`src/rtl/det_pkg.sv`:
```
// Shared types and constants for the serial "1011" detector stream scheduler.
// Optional feature macro: DET_OVERLAP_EN (overlapping match counting in det_1011_mealy).
package det_pkg;

    typedef enum logic [1:0] {
        ST_IDLE   = 2'd0,
        ST_SHIFT  = 2'd1,
        ST_REPORT = 2'd2
    } fsm_state_e;

    typedef enum logic [1:0] {
        D_IDLE = 2'd0,
        D_S1   = 2'd1,
        D_S10  = 2'd2,
        D_S101 = 2'd3
    } det_state_e;

    localparam logic [3:0] DET_PATTERN = 4'b1011;

endpackage

```
`src/rtl/det_stream_sched_if.sv`:
```
// Requester/result bus of det_stream_sched; slave = scheduler, master = requester side.
interface det_stream_sched_if #(
    parameter int unsigned NREQ   = 4,
    parameter int unsigned WORD_W = 8,
    parameter int unsigned CNT_W  = $clog2(WORD_W + 1)
);
    localparam int unsigned ID_W = $clog2(NREQ);

    logic [NREQ-1:0]        req;
    logic [NREQ*WORD_W-1:0] word;
    logic [NREQ-1:0]        gnt;
    logic                   ser_bit;
    logic                   busy;
    logic                   done;
    logic [ID_W-1:0]        done_id;
    logic [CNT_W-1:0]       match_cnt;

    modport master (
        output req, word,
        input  gnt, ser_bit, busy, done, done_id, match_cnt
    );

    modport slave (
        input  req, word,
        output gnt, ser_bit, busy, done, done_id, match_cnt
    );

endinterface

```
`src/rtl/det_1011_mealy.sv`:
```
// Mealy "1011" detector; match is combinational in the cycle the final bit is presented.
// Macro DET_OVERLAP_EN: after a match resume from S1 (overlapping) instead of IDLE.
module det_1011_mealy
    import det_pkg::*;
(
    input  logic clk,
    input  logic rst,
    input  logic clr,
    input  logic in,
    output logic match
);

    det_state_e state_q;

    assign match = (state_q == D_S101) && (in == DET_PATTERN[0]);

    always_ff @(posedge clk or posedge rst) begin
        if (rst) begin
            state_q <= D_IDLE;
        end else if (clr) begin
            state_q <= D_IDLE;
        end else begin
            case (state_q)
                D_IDLE: state_q <= (in == DET_PATTERN[3]) ? D_S1 : D_IDLE;
                D_S1:   state_q <= (in == DET_PATTERN[2]) ? D_S10 : D_S1;
                D_S10:  state_q <= (in == DET_PATTERN[1]) ? D_S101 : D_IDLE;
                D_S101: begin
                    if (match) begin
`ifdef DET_OVERLAP_EN
                        state_q <= D_S1;
`else
                        state_q <= D_IDLE;
`endif
                    end else begin
                        state_q <= D_S10;
                    end
                end
                default: state_q <= D_IDLE;
            endcase
        end
    end

endmodule

```
`src/rtl/det_stream_sched.sv`:
```
// Round-robin scheduler that serialises one requester word at a time into the 1011 detector.
// Macro DET_OVERLAP_EN (consumed by det_1011_mealy) selects overlapping match counting.
module det_stream_sched
    import det_pkg::*;
#(
    parameter int unsigned NREQ   = 4,
    parameter int unsigned WORD_W = 8,
    parameter int unsigned CNT_W  = $clog2(WORD_W + 1)
) (
    input  logic              clk,
    input  logic              rst,
    det_stream_sched_if.slave bus
);

    localparam int unsigned ID_W = $clog2(NREQ);
    localparam int unsigned BC_W = $clog2(WORD_W);
    localparam logic [CNT_W-1:0] CNT_MAX = '1;

    fsm_state_e         state_q;
    logic [NREQ-1:0]    gnt_q;
    logic [WORD_W-1:0]  word_q;
    logic [ID_W-1:0]    id_q;
    logic [ID_W-1:0]    ptr_q;
    logic [BC_W-1:0]    bitcnt_q;
    logic               ser_bit_q;
    logic               busy_q;
    logic               done_q;
    logic [CNT_W-1:0]   cnt_q;

    logic [ID_W-1:0]    win_d;
    logic               win_vld_d;
    int unsigned        rr_idx;
    logic [ID_W-1:0]    rr_idx_c;
    logic               match_c;
    logic               det_clr_c;
    logic               cnt_en_c;

    // Round-robin search starting at ptr_q, wrapping at NREQ-1.
    always_comb begin
        win_d     = ptr_q;
        win_vld_d = 1'b0;
        rr_idx    = 0;
        rr_idx_c  = '0;
        for (int unsigned i = 0; i < NREQ; i++) begin
            rr_idx = 32'(ptr_q) + i;
            if (rr_idx >= NREQ) rr_idx = rr_idx - NREQ;
            rr_idx_c = ID_W'(rr_idx);
            if (!win_vld_d && bus.req[rr_idx_c]) begin
                win_vld_d = 1'b1;
                win_d     = rr_idx_c;
            end
        end
    end

    assign det_clr_c = (state_q == ST_IDLE) && win_vld_d;
    // Bits are on ser_bit from the cycle after the grant pulse up to the cycle before done.
    assign cnt_en_c  = busy_q && !done_q;

    det_1011_mealy u_det (
        .clk   (clk),
        .rst   (rst),
        .clr   (det_clr_c),
        .in    (ser_bit_q),
        .match (match_c)
    );

    always_ff @(posedge clk or posedge rst) begin
        if (rst) begin
            state_q   <= ST_IDLE;
            gnt_q     <= '0;
            word_q    <= '0;
            id_q      <= '0;
            ptr_q     <= '0;
            bitcnt_q  <= '0;
            ser_bit_q <= 1'b0;
            busy_q    <= 1'b0;
            done_q    <= 1'b0;
            cnt_q     <= '0;
        end else begin
            gnt_q  <= '0;
            done_q <= 1'b0;
            case (state_q)
                ST_IDLE: begin
                    busy_q    <= 1'b0;
                    ser_bit_q <= 1'b0;
                    if (win_vld_d) begin
                        gnt_q    <= NREQ'(1) << win_d;
                        word_q   <= bus.word[32'(win_d)*WORD_W +: WORD_W];
                        id_q     <= win_d;
                        ptr_q    <= (32'(win_d) == NREQ - 1) ? '0 : win_d + 1'b1;
                        bitcnt_q <= '0;
                        cnt_q    <= '0;
                        state_q  <= ST_SHIFT;
                    end
                end
                ST_SHIFT: begin
                    busy_q    <= 1'b1;
                    ser_bit_q <= word_q[WORD_W-1];
                    word_q    <= {word_q[WORD_W-2:0], 1'b0};
                    bitcnt_q  <= bitcnt_q + 1'b1;
                    if (bitcnt_q == BC_W'(WORD_W - 1)) state_q <= ST_REPORT;
                end
                ST_REPORT: begin
                    done_q    <= 1'b1;
                    ser_bit_q <= 1'b0;
                    state_q   <= ST_IDLE;
                end
                default: state_q <= ST_IDLE;
            endcase
            if (cnt_en_c && match_c && (cnt_q != CNT_MAX)) cnt_q <= cnt_q + 1'b1;
        end
    end

    assign bus.gnt       = gnt_q;
    assign bus.ser_bit   = ser_bit_q;
    assign bus.busy      = busy_q;
    assign bus.done      = done_q;
    assign bus.done_id   = id_q;
    assign bus.match_cnt = cnt_q;

endmodule
```
`src/flat_wrapper.sv`:
```
// flat-port wrapper written by rule: the top's interface ports become plain ports
module det_stream_sched_flat import det_pkg::*;
#(
    parameter int unsigned NREQ   = 4,
    parameter int unsigned WORD_W = 8,
    parameter int unsigned CNT_W  = $clog2(WORD_W + 1)
)
  (clk, rst, bus_req, bus_word, bus_gnt, bus_ser_bit, bus_busy, bus_done, bus_done_id, bus_match_cnt);
  det_stream_sched_if #(.NREQ(NREQ), .WORD_W(WORD_W), .CNT_W(CNT_W)) bus_i ();
  input  logic clk;
  input  logic rst;
  input wire logic [$bits(bus_i.req)-1:0] bus_req;
  input wire logic [$bits(bus_i.word)-1:0] bus_word;
  output wire logic [$bits(bus_i.gnt)-1:0] bus_gnt;
  output wire logic [$bits(bus_i.ser_bit)-1:0] bus_ser_bit;
  output wire logic [$bits(bus_i.busy)-1:0] bus_busy;
  output wire logic [$bits(bus_i.done)-1:0] bus_done;
  output wire logic [$bits(bus_i.done_id)-1:0] bus_done_id;
  output wire logic [$bits(bus_i.match_cnt)-1:0] bus_match_cnt;
  assign bus_i.req = bus_req;
  assign bus_i.word = bus_word;
  assign bus_gnt = bus_i.gnt;
  assign bus_ser_bit = bus_i.ser_bit;
  assign bus_busy = bus_i.busy;
  assign bus_done = bus_i.done;
  assign bus_done_id = bus_i.done_id;
  assign bus_match_cnt = bus_i.match_cnt;
  det_stream_sched #(.NREQ(NREQ), .WORD_W(WORD_W), .CNT_W(CNT_W)) u_core (.clk(clk), .rst(rst), .bus(bus_i));
endmodule
```
`config.mk`:
```
export PLATFORM = ihp-sg13g2
export DESIGN_NAME = det_stream_sched_flat
export DESIGN_NICKNAME = d
export VERILOG_FILES = /design/src/rtl/det_pkg.sv /design/src/rtl/det_stream_sched_if.sv /design/src/rtl/det_1011_mealy.sv /design/src/rtl/det_stream_sched.sv /design/src/flat_wrapper.sv
export SDC_FILE = /design/constraint.sdc
export NUM_CORES = 1
export LEC_CHECK = 0
export ABC_AREA = 1
export BUFFER_PORTS_ARGS = -buffer_cell sg13g2_buf_4
export CAP_MARGIN = 10
export CORE_MARGIN = 24
export CORE_UTILIZATION = 56
export DETAILED_ROUTE_END_ITERATION = 12
export GPL_ROUTABILITY_DRIVEN = 0
export PLACE_DENSITY = 0.84
export SYNTH_ARGS = -nofsm -noshare
export SYNTH_HDL_FRONTEND = slang
export SYNTH_HIERARCHICAL = 1
export SYNTH_SLANG_ARGS = --single-unit
export TNS_END_PERCENT = 1
```
`constraint.sdc`:
```
create_clock -name clk -period 4.3 [get_ports clk]
set_input_delay 0.215 -clock clk [delete_from_list [all_inputs] [get_ports clk]]
set_output_delay 0.215 -clock clk [all_outputs]
set_load 0.03 [all_outputs]
```
==> impl_metrics.env, run 1 <==
export IMPL_coreArea_mm2=0.00558
export IMPL_grt_total_usage_pct=6.18
export IMPL_drtIter0Drc=87
export IMPL_netlist_area_leader_share_pct=43.3
export IMPL_area_growth_pct=23.7
export IMPL_die_w_um=126
export IMPL_fmax_ghz=0.499
export IMPL_vias_per_cell=5.37
export IMPL_grt_pass1_wl_mm=11.0
export IMPL_cap_violations=0
export IMPL_insertion_delay_ns=0.21
export IMPL_drt_total_wl_mm=6.68
export IMPL_grt_overflow_total=0
export IMPL_clock_sinks=30
export IMPL_layout_drive_gt1_share_pct=23.0
export IMPL_endpoint_kind="register"
export IMPL_maxSlewHeadroom_pct=88.6
export IMPL_htree_levels=3
export IMPL_syn_area_mm2=0.00340
export IMPL_antenna_left=0
export IMPL_num_rows=19
export IMPL_port_buffers=50
export IMPL_initial_utilization_pct=60.8
export IMPL_worst_setup_path_type="register to register"
export IMPL_nets=356
export IMPL_rsz0062_at_grt="no"
export IMPL_clk_pin_slew_ns=0.04
export IMPL_setup_violations=0
export IMPL_synth_commonest_cells="nand2_1 (80), dfrbpq_1 (30), nand3_1 (25)"
export IMPL_ioPinCount=51
export IMPL_start_kind="register"
export IMPL_synth_ff_type="dfrbpq_1"
export IMPL_finalCritPeriodShare_pct=46.6
export IMPL_synth_largest_area_cell="dfrbpq_1"
export IMPL_fin_skew_ns=0.00514
export IMPL_syn_nets=291
export IMPL_drc=0
export IMPL_path_max_fanout=8
export IMPL_tns_ns=0
export IMPL_synth_warnings=5
export IMPL_worstReg2RegEnd="u_core/word_q[7]"
export IMPL_wl_per_cell_um=21.0
export IMPL_first_pass_iters=4
export IMPL_grt_pass1_vias=1817
export IMPL_rr_startpoint="u_core/ptr_q[0]"
export IMPL_yosys_top_cells_area="dfrbpq_1 (43%), nand2_1 (17%), nand3_1 (6.7%), a21oi_1 (6.4%), inv_1 (3.7%)"
export IMPL_grt_max_degree=9
export IMPL_dieArea_mm2=0.0158
export IMPL_syn_inst=253
export IMPL_n_antenna_cell=0
export IMPL_ys_types=26
export IMPL_period_minus_slack_ns=2.00
export IMPL_required_ns=4.39
export IMPL_hold_viol_final=0
export IMPL_die_y_um=126
export IMPL_cts_tree="built"
export IMPL_rr_worst_depth=14
export IMPL_arrival_ns=2.10
export IMPL_cts_path_max_buffers=2
export IMPL_dp_hpwl_mm=5.53
export IMPL_vias=1708
export IMPL_status="completed"
export IMPL_postCtsHoldBufs=0
export IMPL_placed_cells=307
export IMPL_drv_slew=0
export IMPL_r2r_setup_slack_ns=2.30
export IMPL_synth_area_per_cell_um2=13.4
export IMPL_hp_class="input port to asynchronous set/reset pin"
export IMPL_postCtsSetupRepairBufs=0
export IMPL_cts_buffers=9
export IMPL_tightest_slew_ns=0.285
export IMPL_synth_seq_cells=30
export IMPL_yosysMostFrequentCell="nand2_1"
export IMPL_cts_root_buf="buf_4"
export IMPL_drv_fanout=0
export IMPL_antenna_found_initial=0
export IMPL_cts_resized=0
export IMPL_nWellTaps=0
export IMPL_seq_area_frac_synth_pct=43.3
export IMPL_final_instance_count_excl_fill=318
placed cells by master, fill, tap and decap left out:
cell      instances
nand2_1          80
buf_4            59
dfrbpq_1         30
inv_1            25
nand3_1          25
a21oi_1          24
nor2_1           16
nor2b_1          13
buf_1            11
o21ai_1           6
nand2_2           5
a21o_1            5
nor2_2            3
xnor2_1           3
nand2b_1          2
inv_2             2
inv_8             1
xor2_1            1
nor2b_2           1
a22oi_1           1
nor3_2            1
nand4_1           1
nor3_1            1
nand3b_1          1
a21oi_2           1
per-stage QoR:
| step | instance area, um^2 | util (%) | setup slack (ns) | hold WS (ns) |
|---|---|---|---|---|
| floorplan | 3400 | - | 2.83 | 0.261 |
| global placement | 4060 | 72.7 | 2.41 | 0.270 |
| detailed placement | 4060 | 72.7 | 2.35 | 0.281 |
| CTS | 4200 | 75.2 | 2.32 | 0.221 |
| global route | 4200 | 75.2 | 2.05 | 0.209 |
| finish | 4200 | 75.2 | 2.30 | 0.224 |
sequential cells by signal, indices dropped and copies added (netlist names):
signal and cells:
u_core/bitcnt_q 3, u_core/ptr_q 2, u_core/bus.match_cnt 4, u_core/bus.busy 1, u_core/bus.ser_bit 1, u_core/bus.gnt 4
u_core/bus.done_id 2, u_core/word_q 8, u_core/state_q 2, u_core/bus.done 1, u_core/u_det/state_q 2
logic make-up (layout without fill, tap and decap cells):
| group | after synthesis | in the layout | share of synthesized area, % |
|---|---|---|---|
| compound gates | 37 | 37 | 10.6 |
| xor+xnor | 4 | 4 | 1.71 |
| simple gates | 149 | 149 | 35.6 |
| buf+inv | 33 | 98 | 8.81 |
| flops | 30 | 30 | 43.3 |
worst max-delay path, cell delays in order, from the launching register on:
cell and delay, ns:
dfrbpq_1 0.20, buf_1 0.23, xnor2_1 0.24, nand2_1 0.09, o21ai_1 0.07, nand3_1 0.18, nand2_2 0.07, xnor2_1 0.24
buf_1 0.22, nand3_1 0.11, nand2_1 0.06, nor2b_1 0.04, nand2_1 0.04, nand2_1 0.05, nand2_1 0.03
layout make-up:
type	count	area [um^2]
multi-input cells	190	1630
clock buffers	9	131
fillers	298	1380
flip-flops and latches	30	1470
repair buffers	61	806
clock inverters	2	10.9
inverters	26	158
worst max path at each step:
stage | from | endpoint | slack [ns] | depth (start not counted)
finish | u_core/ptr_q[0] | u_core/word_q[7] | 2.30 | 14
floorplan | u_core/ptr_q[0] | u_core/word_q[2] | 2.83 | 15
detailed placement | u_core/ptr_q[0] | u_core/word_q[7] | 2.35 | 14
CTS | u_core/ptr_q[0] | u_core/word_q[7] | 2.32 | 14
global placement | u_core/ptr_q[0] | u_core/word_q[6] | 2.41 | 16
global route | u_core/ptr_q[0] | u_core/word_q[4] | 2.05 | 14
metal layers:
layer   wire length (um)  global-route usage, %
Metal5                 0                      0
Metal4                22                      0
Metal3              2930                   9.96
Metal2              3720                   15.3
Power of run 1 is not shown: default switching activity piles up to over one toggle a cycle in this logic, so the estimate is an artifact.
==> run 2, diff against run 1 <==
ABC_AREA = 0   (was 1)
CORE_UTILIZATION = 48   (was 56)
PLACE_DENSITY = 0.78   (was 0.84)
clock period = 1.8 ns   (was 4.3 ns; I/O delays follow)
==> impl_metrics.env, run 2 <==
export IMPL_synth_xor_area_share_pct=2.41
export IMPL_clk_pin_slew_ns=0.04
export IMPL_wl_per_cell_um=25.1
export IMPL_tns_ns=0
export IMPL_setup_violations=0
export IMPL_required_ns=1.87
export IMPL_synth_area_per_cell_um2=16.9
export IMPL_drt_total_wl_mm=6.12
export IMPL_grt_max_degree=9
export IMPL_syn_nets=217
export IMPL_coreArea_mm2=0.00599
export IMPL_dieArea_mm2=0.0162
export IMPL_rsz0062_at_grt="no"
export IMPL_vias_per_cell=5.78
export IMPL_status="completed"
export IMPL_clock_sinks=30
export IMPL_largest_reg_flops=8
export IMPL_utilization_pct=64.2
export IMPL_worst_setup_path_type="register to register"
export IMPL_layout_drive_gt1_share_pct=28.3
export IMPL_first_pass_iters=4
export IMPL_htree_levels=3
export IMPL_synthSimpleGateAreaFrac_pct=20.1
export IMPL_area_growth_pct=27.4
export IMPL_synth_commonest_cells="dfrbpq_1 (30), nand2b_1 (22), o21ai_1 (22)"
export IMPL_metal3_usage_pct=9.19
export IMPL_ys_types=31
export IMPL_whs_path_depth=3
export IMPL_fin_skew_ns=0.00540
export IMPL_synth_warnings=5
export IMPL_syn_inst=179
export IMPL_grt_busiest_layer="Metal2"
export IMPL_insertion_delay_ns=0.22
export IMPL_synth_compound_area_share_pct=19.2
export IMPL_synth_comb_area_leader="simple AND/OR/NAND/NOR gates"
export IMPL_cts_resized=0
export IMPL_antenna_found_initial=0
export IMPL_yosys_top_cells_area="dfrbpq_1 (49%), nand2b_1 (6.6%), o21ai_1 (6.6%), a21o_1 (4.2%), a21oi_1 (4.2%)"
export IMPL_drtIter0Drc=79
export IMPL_hp_class="input port to register"
export IMPL_seq_area_frac_synth_pct=48.7
export IMPL_fmax_ghz=0.759
export IMPL_postCtsHoldBufs=0
export IMPL_die_y_um=127
export IMPL_ioPinCount=51
export IMPL_period_minus_slack_ns=1.32
export IMPL_power_density_mw_per_mm2=658
export IMPL_path_max_fanout=8
export IMPL_initial_utilization_pct=50.4
export IMPL_grt_overflow_total=0
export IMPL_num_rows=20
export IMPL_netlist_area_leader_share_pct=48.7
export IMPL_hold_viol_final=0
export IMPL_peakVddDrop_v=0.00460
export IMPL_p_leak_nw=160
export IMPL_synth_ff_type="dfrbpq_1"
export IMPL_endpoint_kind="register"
export IMPL_cts_root_buf="buf_4"
export IMPL_cts_path_max_buffers=2
export IMPL_most_common_layout_cells="buf_4 (59), dfrbpq_1 (30), nand2b_1 (22), o21ai_1 (22)"
export IMPL_nets=282
export IMPL_nWellTaps=0
export IMPL_synth_largest_area_cell="dfrbpq_1"
export IMPL_grt_pass1_vias=1488
export IMPL_cts_tree="built"
export IMPL_grt_use_metal4_pct=0
export IMPL_cap_violations=0
export IMPL_arrival_ns=1.39
export IMPL_synthMuxAreaShare_pct=2.47
export IMPL_cts_buffers=9
export IMPL_n_antenna_cell=0
export IMPL_yosysMostFrequentCell="dfrbpq_1"
export IMPL_syn_area_mm2=0.00302
export IMPL_start_kind="register"
export IMPL_tightest_slew_ns=0.255
export IMPL_largest_register="u_core/word_q"
export IMPL_maxSlewHeadroom_pct=89.8
export IMPL_finalCritPeriodShare_pct=73.2
export IMPL_die_w_um=127
export IMPL_gr_usage_metal2_pct=13.3
export IMPL_drc=0
export IMPL_vias=1410
export IMPL_grt_pass1_wl_mm=9.53
export IMPL_dp_hpwl_mm=4.90
export IMPL_synth_seq_cells=30
export IMPL_grt_total_usage_pct=5.51
export IMPL_rr_worst_depth=7
export IMPL_drv_fanout=0
export IMPL_antenna_left=0
export IMPL_drv_slew=0
export IMPL_postCtsSetupRepairBufs=0
export IMPL_port_buffers=50
export IMPL_layout_commonest_cell="buf_4"
run 2: cell types whose count changed in the layout (fill, tap and decap cells not counted), moves of 3 or more:
cell	delta
a21o_1	+5
o21ai_1	+16
a221oi_1	+6
nand2_1	-71
inv_1	-11
nor2_1	-11
nand3_1	-20
nand2_2	-4
nor2b_1	-9
and2_1	+4
nand2b_1	+20
nor3_1	+3
a21oi_1	-10
run 2: routing by layer:
| layer | part of all wire [%] | routed length [um] | vias up |
|---|---|---|---|
| Metal4 | 1.4 | 88 | 0 |
| Metal3 | 50 | 3050 | 11 |
| Metal1 | - | - | 768 |
| Metal5 | 0 | 0 | - |
| Metal2 | 49 | 2990 | 631 |
run 2: final cells by class:
| class | instances | area (um^2) |
|---|---|---|
| Clock buffer | 9 | 131 |
| Clock inverter | 2 | 10.9 |
| Fill cell | 314 | 2140 |
| Inverter | 13 | 83.5 |
| Multi-Input combinational cell | 128 | 1340 |
| Sequential cell | 30 | 1470 |
| Timing Repair Buffer | 62 | 813 |
run 2: critical path, cell delays in order (launching register included):
cell and delay [ns]:
dfrbpq_1 0.19, nand2b_1 0.11, nor2b_1 0.09, a21oi_2 0.15, buf_1 0.22, buf_1 0.20, o21ai_1 0.09, a221oi_1 0.13
run 2: kinds of logic after synthesis:
| family | Yosys count |
|---|---|
| DFF | 30 |
| AOI/OAI and AO/OA | 55 |
| xor gates and xnor gates | 5 |
| and+or+nand+nor | 65 |
| muxes | 3 |
| buffers and inverters | 21 |
run 2: final timing paths:
check / start / endpoint / slack (ns)
max in group asynchronous: rst / u_core/state_q[1] / 1.25
min reg2reg: u_core/state_q[0] / u_core/bus.done / 0.27
min: bus_word[25] / u_core/word_q[1] / 0.04
min in group asynchronous: rst / u_core/u_det/state_q[0] / 0.10
max: u_core/ptr_q[0] / u_core/word_q[5] / 0.48
max reg2reg: u_core/ptr_q[0] / u_core/word_q[5] / 0.48
run 2: power breakdown:
group / internal, mW / switching (mW) / total (mW)
logic: 0.410 / 0.436 / 0.846
clock network: 0.186 / 0.157 / 0.343
registers: 1.24 / 0.102 / 1.34
run 2: through the flow:
| step | area, um^2 | instances | power [mW] | setup WS, ns | hold slack, ns |
|---|---|---|---|---|---|
| after floorplan | 3020 | 179 | 1.99 | 0.785 | 0.199 |
| after global placement | 3700 | 233 | 2.18 | 0.578 | 0.261 |
| after detailed placement | 3700 | 233 | 2.20 | 0.532 | 0.255 |
| after CTS | 3840 | 244 | 2.54 | 0.505 | 0.0371 |
| after global routing | 3840 | 244 | 2.68 | 0.398 | 0.0288 |
| final | 3840 | 244 | 2.53 | 0.482 | 0.0440 |
Note: power is estimated with default switching activity, not from simulation.
==> run 3, diff against run 2 <==
ABC_AREA = 1   (was 0)
CORE_UTILIZATION = 54   (was 48)
PLACE_DENSITY = 0.81   (was 0.78)
clock period = 1.3 ns   (was 1.8 ns; I/O delays follow)
==> impl_metrics.env, run 3 (synthesis gave the netlist of run 1 again) <==
export IMPL_cts_tree="built"
export IMPL_hp_class="input port to asynchronous set/reset pin"
export IMPL_nets=399
export IMPL_setup_violations=21
export IMPL_drt_total_wl_mm=7.41
export IMPL_largest_reg_flops=8
export IMPL_ioPinCount=51
export IMPL_vias_per_cell=5.24
export IMPL_layout_drive_gt1_share_pct=31.9
export IMPL_finalWorstSetupSlack_ns=-0.280
export IMPL_grt_total_usage_pct=6.47
export IMPL_endpoint_kind="register"
export IMPL_cts_root_buf="buf_4"
export IMPL_required_ns=1.40
export IMPL_drv_slew=0
export IMPL_postCtsHoldBufs=0
export IMPL_finalCritPeriodShare_pct=122
export IMPL_regArea_mm2=0.00147
export IMPL_clk_pin_slew_ns=0.04
export IMPL_rsz0062_at_grt="yes"
export IMPL_drtIter0Drc=115
export IMPL_initial_utilization_pct=56.7
export IMPL_drc=0
export IMPL_fmax_ghz=0.633
export IMPL_start_kind="register"
export IMPL_tightest_slew_ns=0.236
export IMPL_coreArea_mm2=0.00599
export IMPL_clock_sinks=30
export IMPL_status="complete, but fails checks"
export IMPL_wl_per_cell_um=20.5
export IMPL_fin_skew_ns=0.00299
export IMPL_arrival_ns=1.68
export IMPL_nWellTaps=0
export IMPL_port_buffers=50
export IMPL_maxSlewHeadroom_pct=90.6
export IMPL_period_minus_slack_ns=1.58
export IMPL_dieArea_mm2=0.0162
export IMPL_insertion_delay_ns=0.21
export IMPL_worst_setup_path_type="register to register"
export IMPL_die_w_um=127
export IMPL_grt_overflow_total=0
export IMPL_grt_max_degree=9
export IMPL_largest_register="u_core/word_q"
export IMPL_antenna_left=0
export IMPL_die_y_um=127
export IMPL_area_growth_pct=38.8
export IMPL_cap_violations=0
export IMPL_utilization_pct=78.8
export IMPL_dpl_cell_area_mm2=0.00436
export IMPL_final_area_mm2=0.00472
export IMPL_grt_pass1_vias=1909
export IMPL_path_max_fanout=8
export IMPL_rr_startpoint="u_core/ptr_q[0]"
export IMPL_first_pass_iters=4
export IMPL_cts_path_max_buffers=2
export IMPL_post_place_ws_ns=-0.348
export IMPL_num_rows=20
export IMPL_cp_startpoint="u_core/ptr_q[0]"
export IMPL_antenna_found_initial=0
export IMPL_hold_viol_final=0
export IMPL_htree_levels=3
export IMPL_drv_fanout=0
export IMPL_n_antenna_cell=0
export IMPL_grt_pass1_wl_mm=11.7
export IMPL_layout_commonest_cell="nand2_1"
export IMPL_multiInputGateArea_mm2=0.00170
export IMPL_vias=1892
export IMPL_tns_ns=-3.39
export IMPL_most_common_layout_cells="nand2_1 (69), buf_4 (61), buf_1 (35)"
export IMPL_fillers=257
export IMPL_dp_hpwl_mm=5.85
export IMPL_cts_buffers=9
export IMPL_violations="setup timing"
## run 3: worst paths after layout
kind	to	slack [ns]	depth (start not counted)
worst max-delay path	u_core/word_q[1]	-0.28	19
worst min-delay path	u_core/u_det/state_q[0]	0.08	2
worst max register to register	u_core/word_q[1]	-0.28	19
worst min register to register	u_core/bitcnt_q[1]	0.29	2
max in group asynchronous	u_core/word_q[6]	0.83	3
min in group clk	u_core/word_q[0]	0.12	5
## run 3: timing repair
| action | 4_1_cts | 5_1_grt |
|---|---|---|
| gates cloned | 0 | 0 |
| gates resized for setup | 18 | 23 |
| setup endpoints to repair | 26 | 26 |
| setup buffers | 5 | 3 |
| endpoints found under the hold margin | 0 | 0 |
| pin swaps | 5 | 9 |
## run 3: per-stage QoR
stage | hold WS (ns) | instances
final | 0.0763 | 361
after detailed placement | 0.278 | 342
after global placement | 0.273 | 342
after CTS | 0.0701 | 358
after floorplan | 0.216 | 253
after global routing | 0.0660 | 361
## run 3: layer usage
layer	wire length, um	GRT usage [%]
Metal2	4370	18.1
Metal3	2810	8.88
Metal4	227	0
Metal5	0	0
## run 3: cell type report
| cell class | count | share of cell area, % |
|---|---|---|
| clock buffer | 9 | 2.77 |
| inverter | 26 | 3.46 |
| multi-input combinational | 190 | 36.1 |
| clock inverter | 2 | 0.231 |
| timing repair buffer | 104 | 26.2 |
| sequential | 30 | 31.2 |
## run 3: critical path, stage by stage (launching register included)
cell and delay (ns):
dfrbpq_2 0.20, buf_8 0.09, inv_8 0.03, nand2_1 0.04
nand3_1 0.07, nand2_1 0.07, buf_2 0.09, nand3_1 0.10
buf_1 0.09, nand3_1 0.05, nand2_1 0.06, nor2b_1 0.08
nor2b_2 0.08, buf_8 0.09, nand3_1 0.04, nand2_1 0.05
nor2b_1 0.07, nand2_1 0.07, nand2_1 0.04, nand2_1 0.05
Power of run 3 is left out for the same reason.
